$ cat config.mk
export PLATFORM = asap7
export DESIGN_NAME = mem_ctrl
export DESIGN_NICKNAME = d
export VERILOG_FILES = /design/src/rtl/mem_ctrl_pkg.sv /design/src/rtl/mem_ctrl.sv
export SDC_FILE = /design/constraint.sdc
export NUM_CORES = 1
export LEC_CHECK = 0
export BUFFER_PORTS_ARGS = -buffer_cell BUFx4_ASAP7_75t_R
export CAP_MARGIN = 10
export CORE_MARGIN = 0.75
export CORE_UTILIZATION = 45
export CORNER = BC
export DETAILED_ROUTE_END_ITERATION = 12
export PLACE_DENSITY_LB_ADDON = 0.12
export SLEW_MARGIN = 20
export SYNTH_ARGS = -nofsm -noshare
export SYNTH_HDL_FRONTEND = slang
export SYNTH_SLANG_ARGS = --single-unit
$ cat constraint.sdc
# times in ps, capacitances in fF
create_clock -name clk -period 275 [get_ports clk]
set_clock_uncertainty 5 [all_clocks]
set_input_delay 41.25 -clock clk [delete_from_list [all_inputs] [get_ports clk]]
set_output_delay 41.25 -clock clk [all_outputs]
set_load 2 [all_outputs]
$ cat src/rtl/mem_ctrl_pkg.sv
// Shared definitions for the byte-serial load/store controller: width
// constants, request size encodings, FSM state encoding and small helpers.
package mem_ctrl_pkg;

  localparam int          RegLen    = 32;
  localparam logic [31:0] ZERO_WORD = 32'h0000_0000;

  localparam int ADDR_W = 32;
  localparam int DATA_W = 32;
  localparam int BYTE_W = 8;

  localparam logic [1:0] SIZE_BYTE = 2'd0;
  localparam logic [1:0] SIZE_HALF = 2'd1;
  localparam logic [1:0] SIZE_WORD = 2'd2;

  typedef enum logic [2:0] {
    IDLE  = 3'd0,
    STORE = 3'd1,
    LOAD  = 3'd2,
    LAST  = 3'd3,
    DONE  = 3'd4
  } state_e;

  // Number of bytes moved by a request; encoding 3 behaves as a word.
  function automatic logic [2:0] size_bytes(input logic [1:0] size);
    logic [2:0] n;
    case (size)
      SIZE_BYTE: n = 3'd1;
      SIZE_HALF: n = 3'd2;
      default:   n = 3'd4;
    endcase
    return n;
  endfunction

  // True when a half/word request is not naturally aligned.
  function automatic logic is_misaligned(input logic [1:0] size,
                                         input logic [1:0] addr_lo);
    logic mis;
    case (size)
      SIZE_BYTE: mis = 1'b0;
      SIZE_HALF: mis = addr_lo[0];
      default:   mis = (addr_lo != 2'b00);
    endcase
    return mis;
  endfunction

endpackage

$ cat src/rtl/mem_ctrl.sv
// Byte-serial memory access controller between the pipeline MEM stage and a
// byte-wide synchronous RAM (1-cycle read latency). Loads/stores of 1, 2 or
// 4 bytes are sequenced one byte per cycle, little-endian.
// Optional build macro: MEM_CTRL_MISALIGN_TRAP_EN -- when defined, misaligned
// half/word requests skip the RAM and complete with err_o=1.
module mem_ctrl
  import mem_ctrl_pkg::*;
(
  input  logic                clk,
  input  logic                rst,
  input  logic                req_valid_i,
  input  logic                req_we_i,
  input  logic [1:0]          req_size_i,
  input  logic                req_signed_i,
  input  logic [ADDR_W-1:0]   req_addr_i,
  input  logic [DATA_W-1:0]   req_wdata_i,
  output logic                req_ready_o,
  output logic                done_o,
  output logic [DATA_W-1:0]   rdata_o,
  output logic                err_o,
  output logic                stall_o,
  output logic [ADDR_W-1:0]   ram_addr_o,
  output logic [BYTE_W-1:0]   ram_wdata_o,
  output logic                ram_we_o,
  input  logic [BYTE_W-1:0]   ram_rdata_i
);

  state_e              state_q, state_d;
  logic [2:0]          cnt_q, cnt_d;
  logic [ADDR_W-1:0]   addr_q, addr_d;
  logic [DATA_W-1:0]   wdata_q, wdata_d;
  logic [1:0]          size_q, size_d;
  logic                signed_q, signed_d;
  logic [DATA_W-1:0]   buf_q, buf_d;
  logic [DATA_W-1:0]   rdata_q, rdata_d;
  logic [2:0]          n_bytes;
  logic                last_byte;
  logic [1:0]          cap_idx;
`ifdef MEM_CTRL_MISALIGN_TRAP_EN
  logic                err_q, err_d;
`endif

  // Extend the assembled little-endian bytes to a full word.
  function automatic logic [DATA_W-1:0] extend_load(input logic [DATA_W-1:0] raw,
                                                    input logic [1:0] size,
                                                    input logic sgn);
    logic [DATA_W-1:0] res;
    case (size)
      SIZE_BYTE: res = {{24{sgn & raw[7]}}, raw[7:0]};
      SIZE_HALF: res = {{16{sgn & raw[15]}}, raw[15:0]};
      default:   res = raw;
    endcase
    return res;
  endfunction

  assign n_bytes   = size_bytes(size_q);
  assign last_byte = (cnt_q == (n_bytes - 3'd1));
  // Read data arriving now belongs to the address issued one cycle earlier.
  assign cap_idx   = cnt_q[1:0] - 2'd1;

  // Next-state and datapath update.
  always_comb begin
    state_d  = state_q;
    cnt_d    = cnt_q;
    addr_d   = addr_q;
    wdata_d  = wdata_q;
    size_d   = size_q;
    signed_d = signed_q;
    buf_d    = buf_q;
    rdata_d  = rdata_q;
`ifdef MEM_CTRL_MISALIGN_TRAP_EN
    err_d    = err_q;
`endif
    unique case (state_q)
      IDLE: begin
        if (req_valid_i) begin
          addr_d   = req_addr_i;
          wdata_d  = req_wdata_i;
          size_d   = req_size_i;
          signed_d = req_signed_i;
          cnt_d    = 3'd0;
          buf_d    = ZERO_WORD;
          state_d  = req_we_i ? STORE : LOAD;
`ifdef MEM_CTRL_MISALIGN_TRAP_EN
          err_d    = is_misaligned(req_size_i, req_addr_i[1:0]);
          if (err_d) begin
            state_d = DONE;
          end
`endif
        end
      end
      STORE: begin
        cnt_d = cnt_q + 3'd1;
        if (last_byte) begin
          state_d = DONE;
        end
      end
      LOAD: begin
        if (cnt_q != 3'd0) begin
          buf_d[{cap_idx, 3'b000} +: BYTE_W] = ram_rdata_i;
        end
        cnt_d = cnt_q + 3'd1;
        if (last_byte) begin
          state_d = LAST;
        end
      end
      LAST: begin
        buf_d[{cap_idx, 3'b000} +: BYTE_W] = ram_rdata_i;
        rdata_d = extend_load(buf_d, size_q, signed_q);
        state_d = DONE;
      end
      DONE: begin
        state_d = IDLE;
      end
      default: begin
        state_d = IDLE;
      end
    endcase
  end

  // State and datapath registers, cleared asynchronously.
  always_ff @(posedge clk or negedge rst) begin
    if (!rst) begin
      state_q  <= IDLE;
      cnt_q    <= 3'd0;
      addr_q   <= ZERO_WORD;
      wdata_q  <= ZERO_WORD;
      size_q   <= SIZE_BYTE;
      signed_q <= 1'b0;
      buf_q    <= ZERO_WORD;
      rdata_q  <= ZERO_WORD;
`ifdef MEM_CTRL_MISALIGN_TRAP_EN
      err_q    <= 1'b0;
`endif
    end else begin
      state_q  <= state_d;
      cnt_q    <= cnt_d;
      addr_q   <= addr_d;
      wdata_q  <= wdata_d;
      size_q   <= size_d;
      signed_q <= signed_d;
      buf_q    <= buf_d;
      rdata_q  <= rdata_d;
`ifdef MEM_CTRL_MISALIGN_TRAP_EN
      err_q    <= err_d;
`endif
    end
  end

  // Outputs decoded from the current state; all go quiet in IDLE.
  always_comb begin
    req_ready_o = (state_q == IDLE);
    done_o      = (state_q == DONE);
    stall_o     = (req_valid_i & (state_q != IDLE)) |
                  ((state_q != IDLE) & (state_q != DONE));
    ram_we_o    = (state_q == STORE);
    ram_addr_o  = ZERO_WORD;
    ram_wdata_o = '0;
    if ((state_q == STORE) || (state_q == LOAD)) begin
      ram_addr_o = addr_q + {29'd0, cnt_q};
    end
    if (state_q == STORE) begin
      ram_wdata_o = wdata_q[{cnt_q[1:0], 3'b000} +: BYTE_W];
    end
  end

  assign rdata_o = rdata_q;

`ifdef MEM_CTRL_MISALIGN_TRAP_EN
  assign err_o = err_q & (state_q == DONE);
`else
  assign err_o = 1'b0;
`endif

endmodule

$ cat asap7_excerpts/config.mk
# Excerpt of asap7/config.mk
# The design's config.mk overrides what is set with ?=.
export DONT_USE_CELLS          = *x1p*_ASAP7* *xp*_ASAP7*
export DONT_USE_CELLS          += SDF* ICG*
export MIN_ROUTING_LAYER       ?= M2
export MIN_CLK_ROUTING_LAYER   ?= M4
export MAX_ROUTING_LAYER       ?= M7
$ cat asap7_excerpts/tech.lef
# Excerpt of asap7/lef/asap7_tech_1x_201209.lef
LAYER M1
  TYPE ROUTING ;
  DIRECTION VERTICAL ;
  PITCH 0.036 ;
  WIDTH 0.018 ;
END M1
LAYER M2
  TYPE ROUTING ;
  DIRECTION HORIZONTAL ;
  WIDTH 0.018 ;
  PITCH 0.045 0.036 ;
END M2
LAYER M3
  TYPE ROUTING ;
  DIRECTION VERTICAL ;
  PITCH 0.036 ;
  WIDTH 0.018 ;
END M3
LAYER M4
  TYPE ROUTING ;
  DIRECTION HORIZONTAL ;
  PITCH 0.048 ;
  WIDTH 0.024 ;
END M4
LAYER M5
  TYPE ROUTING ;
  DIRECTION VERTICAL ;
  PITCH 0.048 ;
  WIDTH 0.024 ;
END M5
LAYER M6
  TYPE ROUTING ;
  DIRECTION HORIZONTAL ;
  PITCH 0.064 ;
  WIDTH 0.032 ;
END M6
LAYER M7
  TYPE ROUTING ;
  DIRECTION VERTICAL ;
  PITCH 0.064 ;
  WIDTH 0.032 ;
  TYPE ROUTING ;
  DIRECTION VERTICAL ;
END M7
# Excerpt of asap7/lef/asap7sc7p5t_28_R_1x_220121a.lef
SITE asap7sc7p5t
  CLASS CORE ;
  SIZE 0.054 BY 0.270 ;
END asap7sc7p5t
$ cat asap7_excerpts/setRC.tcl
# Excerpt of asap7/setRC.tcl
# kohm/um and fF/um, for estimates until the routed wires are extracted.
set_layer_rc -layer M2 -resistance 4.62311E-02 -capacitance 1.84542E-01
set_layer_rc -layer M3 -resistance 3.63251E-02 -capacitance 1.53955E-01
set_layer_rc -layer M4 -resistance 2.03083E-02 -capacitance 1.89434E-01
set_layer_rc -layer M5 -resistance 1.93005E-02 -capacitance 1.71593E-01
set_layer_rc -layer M6 -resistance 1.18619E-02 -capacitance 1.76146E-01
set_layer_rc -layer M7 -resistance 1.25311E-02 -capacitance 1.47030E-01
set_wire_rc -signal -resistance 3.23151E-02 -capacitance 1.73323E-01
set_wire_rc -clock -resistance 5.13971E-02 -capacitance 1.44549E-01
$ cat asap7_excerpts/cells.lib
/* Excerpt of the cell library that the flow read, with its values unchanged. It holds, for a
   selection of cell families, the type with the most instances after synthesis (run 1). It also
   covers part of the worst setup path after layout (run 1). Some of that path's arcs have their
   delay table, with only the index points near the path's slews and loads. Further tables are
   examples, with their first few index points only. Units and nominal conditions, the same in each
   file, are given once. Everything else is left out. */
/* asap7/lib/NLDM/asap7sc7p5t_AO_RVT_FF_nldm_211120.lib.gz */
library (asap7sc7p5t_AO_RVT_FF_nldm_211120) {
  delay_model : table_lookup;
  capacitive_load_unit (1,ff);
  leakage_power_unit : "1pW";
  time_unit : "1ps";
  voltage_unit : "1V";
  nom_temperature : 0;
  nom_voltage : 0.77;
  operating_conditions (PVT_0P77V_0C) {
    process : 1;
    temperature : 0;
    voltage : 0.77;
  }
  cell (AO21x1_ASAP7_75t_R) {
    area : 0.08748;
    leakage_power () {
      value : 82.0151;
    }
    pin (Y) {
      direction : output;
      function : "(A1 * A2) + (B)";
    }
    pin (A1) {
      direction : input;
      capacitance : 0.620008;
    }
    pin (A2) {
      direction : input;
      capacitance : 0.634173;
    }
    pin (B) {
      direction : input;
      capacitance : 0.634463;
    }
  }
}
/* asap7/lib/NLDM/asap7sc7p5t_INVBUF_RVT_FF_nldm_220122.lib.gz */
library (asap7sc7p5t_INVBUF_RVT_FF_nldm_211120) {
  lu_table_template (delay_template_7x7_x1) {
    variable_1 : input_net_transition;
    variable_2 : total_output_net_capacitance;
  }
  cell (BUFx2_ASAP7_75t_R) {
    area : 0.0729;
    leakage_power () {
      value : 86.9786;
    }
    pin (Y) {
      direction : output;
      function : "A";
    }
    pin (A) {
      direction : input;
      capacitance : 0.577042;
    }
  }
  cell (BUFx6f_ASAP7_75t_R) {
    area : 0.1458;
    pin (Y) {
      direction : output;
      function : "A";
      timing () {
        related_pin : "A";
        timing_sense : positive_unate;
        timing_type : combinational;
        cell_fall (delay_template_7x7_x1) {
          index_1 ("5, 10, 20");
          index_2 ("2.88, 5.76, 11.52, 23.04");
          values ( \
            "11.6621, 13.293, 16.0337, 20.8956", \
            "13.3651, 14.9841, 17.745, 22.5971", \
            "16.4406, 18.0847, 20.795, 25.6444" \
          );
        }
      }
    }
    pin (A) {
      direction : input;
      capacitance : 1.33316;
    }
  }
  cell (INVx1_ASAP7_75t_R) {
    area : 0.04374;
    leakage_power () {
      value : 32.6162;
    }
    pin (Y) {
      direction : output;
      function : "!A";
    }
    pin (A) {
      direction : input;
      capacitance : 0.683716;
    }
  }
}
/* asap7/lib/NLDM/asap7sc7p5t_OA_RVT_FF_nldm_211120.lib.gz */
library (asap7sc7p5t_OA_RVT_FF_nldm_211120) {
  lu_table_template (delay_template_7x7_x1) {
    variable_1 : input_net_transition;
    variable_2 : total_output_net_capacitance;
  }
  cell (OA211x2_ASAP7_75t_R) {
    area : 0.11664;
    pin (Y) {
      direction : output;
      function : "(A1 * B * C) + (A2 * B * C)";
      timing () {
        related_pin : "A1";
        timing_sense : positive_unate;
        timing_type : combinational;
        cell_fall (delay_template_7x7_x1) {
          index_1 ("20, 40");
          index_2 ("1.44, 2.88");
          values ( \
            "25.5373, 28.3181", \
            "29.6306, 32.4652" \
          );
        }
      }
    }
    pin (A1) {
      direction : input;
      capacitance : 0.541166;
    }
    pin (A2) {
      direction : input;
      capacitance : 0.570419;
    }
    pin (B) {
      direction : input;
      capacitance : 0.437017;
    }
    pin (C) {
      direction : input;
      capacitance : 0.447261;
    }
  }
}
/* asap7/lib/NLDM/asap7sc7p5t_SIMPLE_RVT_FF_nldm_211120.lib.gz */
library (asap7sc7p5t_SIMPLE_RVT_FF_nldm_250407) {
  lu_table_template (delay_template_7x7) {
    variable_1 : input_net_transition;
    variable_2 : total_output_net_capacitance;
  }
  power_lut_template (power_template_7x7) {
    variable_1 : input_transition_time;
    variable_2 : total_output_net_capacitance;
  }
  cell (NOR2x1_ASAP7_75t_R) {
    area : 0.08748;
    cell_leakage_power : 45.8729;
    leakage_power () {
      value : 45.8729;
    }
    pin (Y) {
      direction : output;
      function : "(!A * !B)";
      internal_power () {
        related_pin : "B";
        rise_power (power_template_7x7) {
          index_1 ("5, 10");
          index_2 ("0.72, 1.44, 2.88");
          values ( \
            "0.582777, 0.596245, 0.607077", \
            "0.567803, 0.578972, 0.593691" \
          );
        }
      }
    }
    pin (A) {
      direction : input;
      capacitance : 1.08944;
    }
    pin (B) {
      direction : input;
      capacitance : 1.10419;
    }
  }
  cell (OR3x4_ASAP7_75t_R) {
    area : 0.13122;
    pin (Y) {
      direction : output;
      function : "(A) + (B) + (C)";
      timing () {
        related_pin : "A";
        timing_sense : positive_unate;
        timing_type : combinational;
        cell_fall (delay_template_7x7) {
          index_1 ("5, 10, 20");
          index_2 ("2.88, 5.76");
          values ( \
            "32.5355, 35.9291", \
            "33.7907, 37.1759", \
            "36.5807, 39.9596" \
          );
        }
      }
    }
    pin (A) {
      direction : input;
      capacitance : 0.654447;
    }
    pin (B) {
      direction : input;
      capacitance : 0.61331;
    }
    pin (C) {
      direction : input;
      capacitance : 0.642274;
    }
  }
}
/* asap7/lib/NLDM/asap7sc7p5t_SEQ_RVT_FF_nldm_220123.lib */
library (asap7sc7p5t_SEQ_RVT_FF_nldm_220123) {
  lu_table_template (delay_template_7x7) {
    variable_1 : input_net_transition;
    variable_2 : total_output_net_capacitance;
  }
  power_lut_template (passive_power_template_7x1) {
    variable_1 : input_transition_time;
  }
  cell (DFFASRHQNx1_ASAP7_75t_R) {
    area : 0.37908;
    leakage_power () {
      value : 190.671;
    }
    pin (QN) {
      direction : output;
      function : "IQN";
      timing () {
        related_pin : "CLK";
        timing_sense : non_unate;
        timing_type : rising_edge;
        cell_fall (delay_template_7x7) {
          index_1 ("5, 10, 20, 40");
          index_2 ("2.88, 5.76");
          values ( \
            "46.7566, 56.3899", \
            "48.2945, 57.9249", \
            "51.0991, 60.73", \
            "55.2367, 64.8754" \
          );
        }
      }
    }
    pin (CLK) {
      direction : input;
      capacitance : 0.503152;
      internal_power () {
        when : "(!D * !RESETN * !SETN * !QN)";
        rise_power (passive_power_template_7x1) {
          index_1 ("5, 10");
          values ( \
            "0.3345, 0.32966" \
          );
        }
      }
    }
    pin (D) {
      direction : input;
      capacitance : 0.623429;
    }
    pin (RESETN) {
      direction : input;
      capacitance : 0.802909;
    }
    pin (SETN) {
      direction : input;
      capacitance : 1.16446;
    }
    ff (IQN,IQNN) {
      clear : "!SETN";
      clocked_on : "CLK";
      next_state : "!D";
      preset : "!RESETN";
    }
  }
}
=== Word-level counts from Yosys, hierarchy flattened ===
Index checks and enable logic that the tools add are counted.

* Reductions and logical operators: 12
* Add/sub/neg operators: 5
* Bitwise operators: 5
* Multiplexer cells: 15
* Shift operators: 3
* Equal/unequal tests: 11

{| class="wikitable"
|+ Operators with widths
! cell !! number
|-
| $mux 32 || 3
|-
| $pmux 32 s3 || 1
|-
| $pmux 32 s2 || 1
|-
| $add 32x3->32 || 1
|-
| $bwmux 32 || 1
|-
| $shift 8x7->32 const A || 1
|-
| $shiftx 32x6->8 || 1
|-
| $shiftx 8x7->32 || 1
|-
| $mux 3 || 4
|-
| $pmux 3 s2 || 2
|-
| $pmux 3 s4 || 1
|-
| $reduce_bool 3->1 || 3
|-
| $mux 8 || 1
|-
| $neg 5->7 || 1
|-
| $eq 3x2->1 const B || 2
|-
| $ne 2x2->1 const B || 3
|-
| $reduce_and 3->1 || 2
|-
| $and 1x1->1 || 4
|-
| $reduce_and 2->1 || 2
|-
| $add 3x1->3 const B || 1
|-
| $eq 3x1->1 const B || 1
|-
| $eq 3x3->1 || 1
|-
| $eq 3x3->1 const B || 1
|-
| $logic_not 3->1 || 1
|-
| other kinds (11) || 11
|}

* Output and inout bits: 77
* Flip-flop bits (word level): 137
* Word-level logic and storage cells: 59

=== Depth between registers and ports, before layout ===
Gate-level depths: netlist (run 1).

* Word-level depth: 6
* Gate-level depth with buffers: 9
* Mapped depth without buffers: 7

=== Worst setup path before layout (run 1) ===
No wires, ideal clock.

* Path type: reg-to-output
* Start point: register cnt_q[0]
* End point: output port ram_addr_o[22]
* Arrival time: 245.0 ps
* Slack: -16.3 ps
* Stages on the path, launching flop included: 10
* Path through: DFFASRHQNx1 > BUFx2 > BUFx2 > OR2x2 > FAx1 > INVx1 > MAJx2 > OR3x1 > OR3x1 > AO21x1

* Cells in the longest elaborated chain, start to end: 2

{| class="wikitable"
|+ Ends and longest elaborated chain
! item !! RTL line !! RTL
|-
| from (decl) || mem_ctrl.sv:29 || <nowiki>logic [2:0] cnt_q, cnt_d;</nowiki>
|-
| from (signal assigned) || mem_ctrl.sv:137 || <nowiki>cnt_q <= cnt_d;</nowiki>
|-
| $add 32x3->32 || mem_ctrl.sv:160 || <nowiki>ram_addr_o = addr_q + {29'd0, cnt_q};</nowiki>
|-
| $mux 32 || mem_ctrl.sv:159 || <nowiki>if ((state_q == STORE) || (state_q == LOAD)) begin</nowiki>
|-
| to (decl) || mem_ctrl.sv:22 || <nowiki>output logic [ADDR_W-1:0] ram_addr_o,</nowiki>
|}

Every way passes these cells.

=== Worst setup path after layout (run 1) ===
* Start point: register cnt_q[2]
* End point: output port ram_addr_o[10]

The elaborated chain is that of the path after synthesis.

=== Use of the excerpt's cells after synthesis (run 1) ===
{| class="wikitable"
|+ Cells by type
! library cell !! number !! area of all instances (um^2)
|-
| DFFASRHQNx1 || 137 || 51.934
|-
| NOR2x1 || 105 || 9.185
|-
| AO21x1 || 102 || 8.923
|-
| INVx1 || 72 || 3.149
|-
| BUFx2 || 55 || 4.010
|-
| OA211x2 || 45 || 5.249
|-
| OR3x4 || 4 || 0.525
|-
| BUFx6f || 2 || 0.292
|-
| other types (31) || 279 || 30.064
|-
| total || 801 || 113.330
|}

=== Slew, load and delay along the final worst setup path (run 1) ===
With extracted wires. A load is pins plus wire; the timer also models wire resistance, so a delay can differ from the table's value at that load.

* Path type: reg-to-output
* Launch clock arrival: 61.7 ps

{| class="wikitable"
|+ Arcs
! library cell !! pins !! transitions !! input wire delay (ps) !! input slew (ps) !! fanout !! load capacitance (fF) !! arc delay (ps)
|-
| DFFASRHQNx1 || CLK -> QN || rise -> fall || 0.0 || 12.2 || 5 || 3.44 || 50.7
|-
| OA211x2 || A1 -> Y || fall -> fall || 0.3 || 30.3 || 2 || 1.42 || 27.6
|-
| OR4x1 || C -> Y || fall -> fall || 0.1 || 11.1 || 2 || 2.46 || 32.1
|-
| BUFx6f || A -> Y || fall -> fall || 0.4 || 19.3 || 6 || 6.39 || 18.0
|-
| BUFx6f || A -> Y || fall -> fall || 0.3 || 9.5 || 5 || 6.54 || 14.8
|-
| OR3x4 || A -> Y || fall -> fall || 0.9 || 9.8 || 2 || 1.87 || 32.5
|-
| NAND2x1 || B -> Y || fall -> rise || 0.1 || 12.5 || 1 || 0.71 || 8.3
|-
| AND3x1 || C -> Y || rise -> rise || 0.1 || 16.0 || 1 || 1.23 || 20.3
|-
| BUFx4f || A -> Y || rise -> rise || 0.1 || 12.2 || 1 || 2.21 || 13.9
|}

* Arrival time: 282.3 ps
* Required time: 228.7 ps
* Slack: -53.6 ps

==> results of run 1 <==
==> layer usage <==
metal	track usage, %	vias to the layer above	share of wire (%)
M7	0	-	0
M6	0	0	0
M5	2.267	0	2.5
M4	3.774	84	9.6
M3	20.48	495	50
M2	23.71	5010	38
M1	-	3454	-
==> power breakdown <==
group	total (mW)	switching, mW	internal (mW)
Sequential	1.51	0.300	1.21
Clock	0.754	0.359	0.396
Combinational	2.88	1.38	1.50
==> registers in the layout, summed over array words and instances (netlist names) <==
| name | cells |
|---|---|
| signed_q | 1 |
| rdata_o | 32 |
| wdata_q | 32 |
| addr_q | 32 |
| state_q | 3 |
| size_q | 2 |
| cnt_q | 3 |
| buf_q | 32 |
==> cells by family (layout without fill, tap and decap cells) <==
logic type | count (synthesis) | after routing | synth area share (%)
AOI/OAI and AO/OA | 249 | 249 | 24.13
xor gates and xnor gates | 9 | 9 | 1.274
adders and majority gates | 2 | 2 | 0.2959
buffers and inverters | 134 | 432 | 6.986
DFF | 137 | 137 | 45.83
other | 2 | 138 | 0.07719
and+or+nand+nor | 268 | 269 | 21.41
==> how the worst max path moves through the flow <==
stage,endpoint
2_1_floorplan,ram_addr_o[22]
3_3_place_gp,ram_addr_o[29]
3_5_place_dp,ram_addr_o[29]
4_1_cts,ram_addr_o[13]
5_1_grt,ram_addr_o[24]
6_report,ram_addr_o[10]
==> stage by stage <==
stage	TNS, ps	instance area, sq um	utilization [%]	total power [mW]	hold WS, ps
floorplan	0	119.4	-	3.493	19.35
global placement	0	138.9	56.04	4.172	32.42
detailed placement	0	138.9	56.04	4.190	32.70
CTS	-1354	151.8	61.25	5.045	0.02394
global route	-1539	156.3	63.07	5.332	0.05880
finish	-1250	156.3	63.07	5.150	2.643
==> cell usage in the layout, fill, tap and decap left out, types with 3 or more instances in the layout <==
cell type and n:
BUFx10_ASAP7_75t_R 16, TIEHIx1_ASAP7_75t_R 137, NOR3x1_ASAP7_75t_R 3, INVx1_ASAP7_75t_R 70, BUFx12f_ASAP7_75t_R 5, AO221x1_ASAP7_75t_R 7, BUFx2_ASAP7_75t_R 104, XOR2x2_ASAP7_75t_R 5
DFFASRHQNx1_ASAP7_75t_R 137, BUFx4_ASAP7_75t_R 126, OR4x1_ASAP7_75t_R 7, INVx4_ASAP7_75t_R 4, INVx5_ASAP7_75t_R 6, NAND2x1_ASAP7_75t_R 52, AND5x1_ASAP7_75t_R 4, AND2x4_ASAP7_75t_R 4
AO22x1_ASAP7_75t_R 7, OR3x1_ASAP7_75t_R 29, AOI22x1_ASAP7_75t_R 24, BUFx4f_ASAP7_75t_R 17, OR3x4_ASAP7_75t_R 4, OAI21x1_ASAP7_75t_R 27, BUFx6f_ASAP7_75t_R 33, AND3x1_ASAP7_75t_R 24
AO21x1_ASAP7_75t_R 102, AOI211x1_ASAP7_75t_R 7, OA211x2_ASAP7_75t_R 45, AO32x1_ASAP7_75t_R 3, OR3x2_ASAP7_75t_R 4, OR5x1_ASAP7_75t_R 4, NOR2x1_ASAP7_75t_R 105, XNOR2x2_ASAP7_75t_R 4
OA21x2_ASAP7_75t_R 21, BUFx3_ASAP7_75t_R 44, OR2x2_ASAP7_75t_R 17, AND2x2_ASAP7_75t_R 5
==> layout make-up <==
cell class / count / area (sq um)
clock buffer: 18 / 3.543
clock inverter: 14 / 1.779
fill: 1348 / 91.50
inverter: 72 / 3.266
multi-input combinational: 529 / 54.03
sequential: 137 / 51.93
tap: 116 / 3.383
tie: 138 / 6.036
timing repair buffer: 328 / 32.29
==> critical path: cells and delay by family, from the launching register on <==
family,cells,cell delay (ps)
AND/OR/NAND/NOR,4,93
flip-flops,1,51
buffers and inverters,3,47
AO/OA/AOI/OAI,1,28
==> what timing repair did <==
| item | in CTS | in global routing |
|---|---|---|
| pin swaps | 31 | 28 |
| setup buffers | 10 | 5 |
| resized for setup | 54 | 43 |
| endpoints found under the setup margin | 39 | 38 |
| cloned | 1 | 6 |
| endpoints found under the hold margin | 102 | 29 |
| hold buffers | 74 | 29 |
==> qor.tcl, run 1 <==
set qor(post_synth_main_area_contributors) {DFFASRHQNx1_ASAP7_75t_R 46%, NOR2x1_ASAP7_75t_R 8.1%, AO21x1_ASAP7_75t_R 7.9%}
set qor(timing.reg2reg.setup_slack_ps) 19
set qor(synth_largest_area_cell) {DFFASRHQNx1_ASAP7_75t_R}
set qor(final-max-slew-violation-count) 0
set qor(boundaryPins) 156
set qor(clk_root_buffer_cell) {BUFx4_ASAP7_75t_R}
set qor(number_of_global_route_vias_before_repair) 8206
set qor(synthesis.instances) 801
set qor(endpoint_kind) {output pin}
set qor(wl_m2_um) 985
set qor(cap_viol_max_count) 0
set qor(worstSetupStartpoint) {cnt_q[2]}
set qor(yosysSeqAreaShare_pct) 45.83
set qor(path_clk_slew_ps) 13
set qor(holdPathStages) 3
set qor(hold_class) {in -> reg}
set qor(routedWlPerCell_um) 1.913
set qor(slew_headroom_pct) 63.41
set qor(grt_overflow_total) 0
set qor(synth.lib_cells_used.distinct) 39
set qor(rows) 58
set qor(synthFlopType) {DFFASRHQNx1_ASAP7_75t_R}
set qor(detailed_place_hpwl_um) 1742
set qor(coreArea_sq_um) 247.8
set qor(failed_checks) {setup timing}
set qor(yosys.cell_count.top_type) {DFFASRHQNx1_ASAP7_75t_R}
set qor(max_clock_freq_ghz) 3.043
set qor(crit_path_frequent_cell) {BUFx6f_ASAP7_75t_R}
set qor(num_vias) 9043
set qor(start_util_pct) 45.74
set qor(max_slew.worst_pin.slew_ps) 117.1
set qor(period_minus_slack_ps) 328.6
set qor(numnets_final) 1303
set qor(max_rail_drop_vdd_mv) 12.66
set qor(clock_tree.buffer_depth) 2
set qor(post-route-period-util_pct) 119.5
set qor(port_buffers) 154
set qor(synth_common_cells) {137 x DFFASRHQNx1_ASAP7_75t_R, 105 x NOR2x1_ASAP7_75t_R, 102 x AO21x1_ASAP7_75t_R}
set qor(m3_length_um) 1289
set qor(pwr_density_cell_nw_per_um2) 32960
set qor(p_leak_nw) 84.93
set qor(post_synth_instance_area_sq_um) 113.3
set qor(synth_top_area_share_pct) 45.83
set qor(postRouteWirelength_um) 2586
set qor(timing.setup.critical_path_class) {reg -> out}
set qor(layoutNonFillerInstCount) 1352
set qor(worstHoldStart) {req_addr_i[27]}
set qor(dr.pass1.iters) 4
set qor(timing.rr.end) {buf_q[6]}
set qor(first_pass_grt_wire_length_um) 3983
set qor(drcViolationCount) 0
set qor(slowest_cp_cell) {DFFASRHQNx1_ASAP7_75t_R}
set qor(critical_path.startpoint_type) {register}
set qor(setup_violations) 33
set qor(timing.critical_path.slowest_cell_delay_ps) 51
set qor(layout-area-overhead-vs-synth_pct) 37.89
set qor(r2r_cells) 10
set qor(worst_ep_arrival_time_ps) 282
set qor(grt_max_degree) 53
set qor(crit_path_cell_trace) {OA211x2 > OR4x1 > BUFx6f > BUFx6f > OR3x4 > NAND2x1 > AND3x1 > BUFx4f}
set qor(total_cts_buffers) 17
set qor(post_route_cells_drive_above_1_share_pct) 38.92
set qor(critical_path_peak_fanout) 6
set qor(pre_cts_slack_ps) 5.977
set qor(cts-htree-levels) 4
set qor(placed_cells_incl_taps) 1197
set qor(antenna_cells_inserted) 0
set qor(tritoncts) {done}
set qor(postRouteAntennaNets) 0
set qor(worst_hold_path.endpoint) {addr_q[27]}
set qor(setup_repair_after_global_routing_missed_its_margin) {yes}
set qor(fp.dieArea_sq_um) 301.7
set qor(worstPathRequired_ps) 229
set qor(initialDrtViolationCount) 166
set qor(synthArstFlopShare_pct) 100.0
set qor(synth.yosys.warnings) 1
set qor(timing.final.ws_setup_ps) -53.60
set qor(m4RoutedLength_um) 248
set qor(ys_seq_elements) 137
set qor(grt_use_total_pct) 10.23
set qor(die_width_um) 17.37
set qor(clkLatencyLatePin_ps) 63
set qor(result_of_the_run) {complete, but fails checks}
set qor(hold_fails_final_rpt) 0
set qor(route.detailed.vias_per_inst) 6.689
set qor(syn-mean-instance-area_sq_um) 0.1415
set qor(die_h_um) 17.37
set qor(gp_routability_congestion) 0.5523
set qor(cts.sink_count) 137
set qor(crit-reg2reg-launch) {cnt_q[1]}
No activity file was read; power rests on OpenSTA's default activity.
==> run 2, diff against run 1 <==
CTS_BUF_LIST = BUFx2_ASAP7_75t_R   (was unset)
==> run 2 against run 1 <==
  * The flow still finishes with violations (setup timing)
  * Core utilization is 0.45 points higher
  * Cell area up 0.71%
  * Sequential share of layout area fell by 0.23 points
  * Setup slack worse by 3.8 ps
  * Largest power group unchanged
==> qor.tcl, run 2 (synthesis gave the netlist of run 1 again) <==
set qor(timing.setup.critical_path_class) {reg -> out}
set qor(max_clock_freq_ghz) 3.008 ;# -1.2%
set qor(post_route_cells_drive_above_1_share_pct) 40.86 ;# +1.9 points
set qor(critPathBufInv) 2 ;# -1
set qor(placed_area_sq_um) 138.9 ;# unchanged
set qor(grt_overflow_total) 0 ;# unchanged
set qor(setup_repair_after_global_routing_missed_its_margin) {yes}
set qor(numnets_final) 1342 ;# +3.0%
set qor(clockPowerShare_pct) 9.3 ;# -5.3 points
set qor(hold_class) {in -> async}
set qor(slew_headroom_pct) 63.10 ;# -0.32 points
set qor(fp.dieArea_sq_um) 301.7 ;# unchanged
set qor(timing.final.ws_setup_ps) -57.44 ;# -3.841 ps
set qor(antenna_cells_inserted) 0 ;# unchanged
set qor(clock_tree.buffer_depth) 2 ;# unchanged
set qor(share_of_the_core_filled_with_cells_in_the_final_layout_pct) 63.52 ;# +0.45 points
set qor(crit_path_cell_trace) {OA211x2 > OR4x1 > BUFx3 > NOR3x1 > AND5x1 > AO21x2 > BUFx4}
set qor(num_vias) 9208 ;# +1.8%
set qor(timing.critical_path.slowest_cell_delay_ps) 55 ;# +5 ps
set qor(hold_fails_final_rpt) 0 ;# unchanged
set qor(timing.hold.ws_ps) 3.013 ;# +0.3698 ps
set qor(p_leak_nw) 85.08 ;# +0.18%
set qor(dr.pass1.iters) 4 ;# unchanged
set qor(routedWlPerCell_um) 1.863 ;# -2.6%
set qor(sequentialPowerShare_pct) 30.8 ;# +1.4 points
set qor(number_of_global_route_vias_before_repair) 8382 ;# +2.1%
set qor(start_util_pct) 45.74 ;# unchanged
set qor(coreArea_sq_um) 247.8 ;# unchanged
set qor(cap_viol_max_count) 0 ;# unchanged
set qor(switching_share_pct) 41.37 ;# +1.8 points
set qor(route.detailed.vias_per_inst) 6.620 ;# -1.0%
set qor(critical_path_peak_fanout) 5 ;# -1
set qor(cts.sink_count) 137 ;# unchanged
set qor(worst_ep_arrival_time_ps) 286 ;# +4 ps
set qor(clk_root_buffer_cell) {BUFx2_ASAP7_75t_R}
set qor(endpoint_kind) {output pin}
set qor(total_cts_buffers) 17 ;# unchanged
set qor(postRouteAntennaNets) 0 ;# unchanged
set qor(first_pass_grt_wire_length_um) 4056 ;# +1.8%
set qor(die_h_um) 17.37 ;# unchanged
set qor(max_slew.worst_pin.slew_ps) 118.1 ;# +1.013 ps
set qor(period_minus_slack_ps) 332.4 ;# +3.841 ps
set qor(switching_power_mw) 2.024 ;# -0.70%
set qor(setup_violations) 37 ;# +12%
set qor(pwr_density_cell_nw_per_um2) 31090 ;# -5.7%
set qor(grt_use_total_pct) 10.32 ;# +0.095 points
set qor(intPower_mw) 2.868 ;# -7.8%
set qor(die_width_um) 17.37 ;# unchanged
set qor(path_clk_slew_ps) 32 ;# +19 ps
set qor(post-route-period-util_pct) 120.9 ;# +1.4 points
set qor(detailed_place_hpwl_um) 1742 ;# unchanged
set qor(clkLatencyLatePin_ps) 61 ;# -2 ps
set qor(failed_checks) {setup timing}
set qor(fin_area_sq_um) 157.4 ;# +0.71%
set qor(rows) 58 ;# unchanged
set qor(boundaryPins) 156 ;# unchanged
set qor(worstPathRequired_ps) 229 ;# about the same
set qor(final-max-slew-violation-count) 0 ;# unchanged
set qor(kind_of_cell_adding_the_most_delay_to_the_critical_path) {simple AND/OR/NAND/NOR gates}
set qor(timing.reg2reg.setup_slack_ps) 5 ;# -14 ps
set qor(max_rail_drop_vdd_mv) 10.23 ;# -19%
set qor(gp_routability_congestion) 0.5523 ;# unchanged
set qor(layout-area-overhead-vs-synth_pct) 38.87
set qor(result_of_the_run) {complete, but fails checks}
set qor(grt_max_degree) 53 ;# unchanged
set qor(final_cell_mix) {155 x BUFx2_ASAP7_75t_R, 137 x DFFASRHQNx1_ASAP7_75t_R, 137 x TIEHIx1_ASAP7_75t_R, 119 x BUFx4_ASAP7_75t_R, 105 x NOR2x1_ASAP7_75t_R}
set qor(cts-htree-levels) 4 ;# unchanged
set qor(power_frac_comb_pct) 59.8 ;# +3.8 points
set qor(drcViolationCount) 0 ;# unchanged
set qor(port_buffers) 154 ;# unchanged
set qor(initialDrtViolationCount) 188 ;# +13%
set qor(tritoncts) {done}
set qor(postRouteWirelength_um) 2591 ;# +0.19%
set qor(critical_path.startpoint_type) {register}
set qor(slowest_cp_cell) {DFFASRHQNx1_ASAP7_75t_R}
set qor(layout.cells.most_common) {BUFx2_ASAP7_75t_R}
-- run 2: cell types whose count changed in the layout (fill, tap and decap cells not counted), moves of 2 or more --
cell                delta
BUFx6f_ASAP7_75t_R     +5
BUFx4f_ASAP7_75t_R     +4
BUFx3_ASAP7_75t_R      +2
BUFx10_ASAP7_75t_R    -16
BUFx4_ASAP7_75t_R      -7
BUFx2_ASAP7_75t_R     +51
-- run 2: layout make-up --
type                       instances  area, sq um
tap                              116        3.383
sequential                       137        51.93
clock inverter                    15        1.837
fill                            1337        90.40
tie                              138        6.036
timing repair buffer             367        35.53
multi-input combinational        529        54.15
inverter                          72        3.266
clock buffer                      17        1.239
-- run 2: metrics by stage --
stage	total power [mW]	instances	worst slack (ps)	setup TNS [ps]
2_1_floorplan	3.493	937	0.2914	0
3_3_place_gp	4.172	1197	6.965	0
3_5_place_dp	4.190	1197	5.977	0
4_1_cts	4.763	1354	-59.24	-1395
5_1_grt	5.072	1391	-67.13	-1804
6_report	4.892	1391	-57.44	-1456
-- run 2: power by group through the flow --
| stage | registers, mW | logic (mW) | clock network, mW |
|---|---|---|---|
| after floorplan | 1.53 | 1.96 | 0 |
| after global placement | 1.53 | 2.65 | 0 |
| after detailed placement | 1.53 | 2.66 | 0 |
| after CTS | 1.51 | 2.80 | 0.462 |
| after global routing | 1.53 | 3.05 | 0.484 |
| final | 1.51 | 2.93 | 0.457 |
-- run 2: layer usage --
layer,GRT usage [%],vias to the layer above,wire length [um]
M1,-,3532,-
M5,1.916,0,63
M3,20.97,511,1295
M7,0,-,0
M4,3.631,92,240
M6,0,0,0
M2,24.07,5073,991
-- run 2: worst register-to-register path: cells and delay by family, from the launching register on --
kind            cells  stage delay [ps]
buf+inv             6              104
simple gates        3               49
flops               1               49
compound gates      2               48
-- run 2: repair_timing --
action                                  in CTS  in global routing
gates resized for setup                     62                 49
setup buffers                                8                 10
endpoints found under the hold margin      102                 21
endpoints found under the setup margin      39                 38
hold buffers                               116                 22
pin swaps                                   28                 30
gates cloned                                 2                  6
-- run 2: final timing paths --
kind                               startpoint              to  cells past startpoint
worst max register to register       cnt_q[1]       buf_q[25]                     11
max in group asynchronous                 rst     rdata_o[20]                      3
worst min register to register    rdata_o[10]     rdata_o[10]                      1
min in group clk                req_addr_i[2]       addr_q[2]                      3
worst max-delay path                 cnt_q[2]  ram_addr_o[29]                      7
worst min-delay path                      rst     rdata_o[23]                      3
==> run 3, diff against run 2 <==
MAX_ROUTING_LAYER = M5   (was unset)
TNS_END_PERCENT = 20   (was unset)
==> run 3 against run 2 <==
  * The flow still finishes with violations (setup timing)
  * Die area stayed put
  * Core utilization is 1.1 points lower
  * Sequential cell count unchanged
  * Largest cell class unchanged
==> qor.tcl, run 3 (synthesis gave the netlist of run 1 again) <==
set qor(first_pass_grt_wire_length_um) 4040 ;# -0.39%
set qor(critical_path_peak_fanout) 6 ;# +1
set qor(timing.hold.ws_ps) 5.947 ;# +2.934 ps
set qor(timing.critical_path.slowest_cell_delay_ps) 49 ;# -6 ps
set qor(hold_class) {in -> reg}
set qor(switching_share_pct) 41.51 ;# +0.14 points
set qor(period_minus_slack_ps) 329.0 ;# -3.400 ps
set qor(cts-htree-levels) 4 ;# unchanged
set qor(detailed_place_hpwl_um) 1751 ;# +0.51%
set qor(max_rail_drop_vdd_mv) 9.520 ;# -6.9%
set qor(post_route_cells_drive_above_1_share_pct) 40.27 ;# -0.59 points
set qor(cap_viol_max_count) 0 ;# unchanged
set qor(cts.sink_count) 137 ;# unchanged
set qor(route.detailed.vias_per_inst) 6.601 ;# -0.28%
set qor(pwr_density_cell_nw_per_um2) 30740 ;# -1.1%
set qor(endpoint_kind) {output pin}
set qor(setup_violations) 38 ;# +2.7%
set qor(number_of_global_route_vias_before_repair) 8420 ;# +0.45%
set qor(total_cts_buffers) 17 ;# unchanged
set qor(crit_path_frequent_cell) {BUFx6f_ASAP7_75t_R}
set qor(share_of_the_core_filled_with_cells_in_the_final_layout_pct) 62.46 ;# -1.1 points
set qor(gp_routability_congestion) 0.6138 ;# +11%
set qor(clk_root_buffer_cell) {BUFx2_ASAP7_75t_R}
set qor(grt_overflow_total) 0 ;# unchanged
set qor(dr.pass1.iters) 4 ;# unchanged
set qor(path_clk_slew_ps) 29 ;# -3 ps
set qor(numnets_final) 1337 ;# -0.37%
set qor(crit_path_cell_trace) {OA211x2 > OR4x1 > BUFx6f > OR3x1 > XOR2x2 > AND2x4 > BUFx6f}
set qor(postRouteAntennaNets) 0 ;# unchanged
set qor(grt_use_total_pct) 13.41 ;# +3.1 points
set qor(clkLatencyLatePin_ps) 60 ;# about the same
set qor(timing.final.ws_setup_ps) -54.04 ;# +3.400 ps
set qor(slew_headroom_pct) 65.22 ;# +2.1 points
set qor(max_clock_freq_ghz) 3.039 ;# +1.0%
set qor(drcViolationCount) 0 ;# unchanged
set qor(placed_area_sq_um) 139.0 ;# +0.13%
set qor(die_width_um) 17.37 ;# unchanged
set qor(layout-area-overhead-vs-synth_pct) 36.56
set qor(max_slew.worst_pin.slew_ps) 111.3 ;# -6.795 ps
set qor(power_frac_comb_pct) 59.4 ;# -0.4 points
set qor(boundaryPins) 156 ;# unchanged
set qor(grt_max_degree) 42 ;# -21%
set qor(port_buffers) 154 ;# unchanged
set qor(antenna_cells_inserted) 0 ;# unchanged
set qor(postRouteWirelength_um) 2545 ;# -1.8%
set qor(worst_ep_arrival_time_ps) 283 ;# -3 ps
set qor(fp.dieArea_sq_um) 301.7 ;# unchanged
set qor(finalPower_mw) 4.758 ;# -2.7%
set qor(routedWlPerCell_um) 1.838 ;# -1.3%
set qor(hold_fails_final_rpt) 0 ;# unchanged
set qor(pre_cts_slack_ps) 4.373 ;# -1.604 ps
set qor(initialDrtViolationCount) 138 ;# -27%
set qor(final_cell_mix) {156 x BUFx2_ASAP7_75t_R, 137 x DFFASRHQNx1_ASAP7_75t_R, 137 x TIEHIx1_ASAP7_75t_R, 133 x BUFx4_ASAP7_75t_R, 105 x NOR2x1_ASAP7_75t_R}
set qor(failed_checks) {setup timing}
set qor(sequentialPowerShare_pct) 31.6 ;# +0.8 points
set qor(setup_repair_after_global_routing_missed_its_margin) {yes}
set qor(layout.cells.most_common) {BUFx2_ASAP7_75t_R}
set qor(slowest_cp_cell) {DFFASRHQNx1_ASAP7_75t_R}
set qor(final-max-slew-violation-count) 0 ;# unchanged
set qor(fin_area_sq_um) 154.8 ;# -1.7%
set qor(clockPowerShare_pct) 9.0 ;# -0.3 points
set qor(p_leak_nw) 81.07 ;# -4.7%
set qor(critical_path.startpoint_type) {register}
set qor(start_util_pct) 45.74 ;# unchanged
set qor(coreArea_sq_um) 247.8 ;# unchanged
set qor(timing.setup.critical_path_class) {reg -> out}
set qor(result_of_the_run) {complete, but fails checks}
set qor(die_h_um) 17.37 ;# unchanged
set qor(clock_tree.buffer_depth) 2 ;# unchanged
set qor(worstPathRequired_ps) 229 ;# about the same
set qor(switching_power_mw) 1.975 ;# -2.4%
set qor(tritoncts) {done}
set qor(intPower_mw) 2.783 ;# -3.0%
set qor(post-route-period-util_pct) 119.7 ;# -1.2 points
set qor(rows) 58 ;# unchanged
set qor(num_vias) 9143 ;# -0.71%
-- run 3: cell count changes in the layout (fill, tap and decap cells not counted), moves of 3 or more --
cell,change
BUFx4_ASAP7_75t_R,+14
BUFx6f_ASAP7_75t_R,-14
BUFx4f_ASAP7_75t_R,-8
BUFx3_ASAP7_75t_R,+5
BUFx12f_ASAP7_75t_R,-4
INVx3_ASAP7_75t_R,+3
INVx5_ASAP7_75t_R,-3
-- run 3: cell type report --
| cell class | instances | area, sq um |
|---|---|---|
| fill | 1318 | 93.01 |
| multi-input combinational | 529 | 53.81 |
| sequential | 137 | 51.93 |
| timing repair buffer | 362 | 33.56 |
| tie | 138 | 6.036 |
| tap | 116 | 3.383 |
| inverter | 72 | 3.178 |
| clock inverter | 14 | 1.618 |
| clock buffer | 17 | 1.239 |
-- run 3: through the flow --
stage          TNS (ps)  instances
6_report          -1344       1385
5_1_grt           -1615       1385
3_3_place_gp          0       1199
2_1_floorplan    -1.842        937
3_5_place_dp          0       1199
4_1_cts           -1338       1349
-- run 3: worst max-delay path, delay by kind of cell, from the launching register on --
family                    cells  cell delay, ps
DFF                           1              49
xor gates and xnor gates      1              28
AOI/OAI and AO/OA             1              33
buffers and inverters         2              32
and+or+nand+nor               3              79
-- run 3: metal layers --
layer | up-vias | GRT usage (%) | wire (um)
M1 | 3521 | - | -
M2 | 5038 | 24.18 | 991
M3 | 488 | 20.45 | 1254
M4 | 96 | 3.553 | 227
M5 | 0 | 2.375 | 72
M6 | 0 | - | 0
M7 | - | - | 0
-- run 3: repair_timing --
action | CTS | global route
setup buffers | 13 | 1
pin swaps | 25 | 17
gates resized for setup | 36 | 15
endpoints found under the hold margin | 112 | 34
endpoints found under the setup margin | 38 | 38
hold buffers | 104 | 35
cloned | 2 | 0
-- run 3: final timing paths --
path / endpoint / from / slack (ps) / depth (start not counted)
setup / recovery: ram_addr_o[24] / addr_q[1] / -54 / 7
hold / removal: addr_q[2] / req_addr_i[2] / 6 / 3
setup reg to reg: rdata_o[19] / cnt_q[1] / 41 / 8
hold reg to reg: buf_q[22] / buf_q[22] / 33 / 1
max in group asynchronous: buf_q[16] / rst / 181 / 4
min in group asynchronous: addr_q[4] / rst / 7 / 3
-- run 3: power by group through the flow --
stage / sequential, mW / combinational, mW / clock, mW
after floorplan: 1.53 / 1.96 / 0
after global placement: 1.52 / 2.66 / 0
after detailed placement: 1.53 / 2.67 / 0
after CTS: 1.50 / 2.79 / 0.433
after global routing: 1.52 / 2.95 / 0.456
final: 1.50 / 2.83 / 0.428
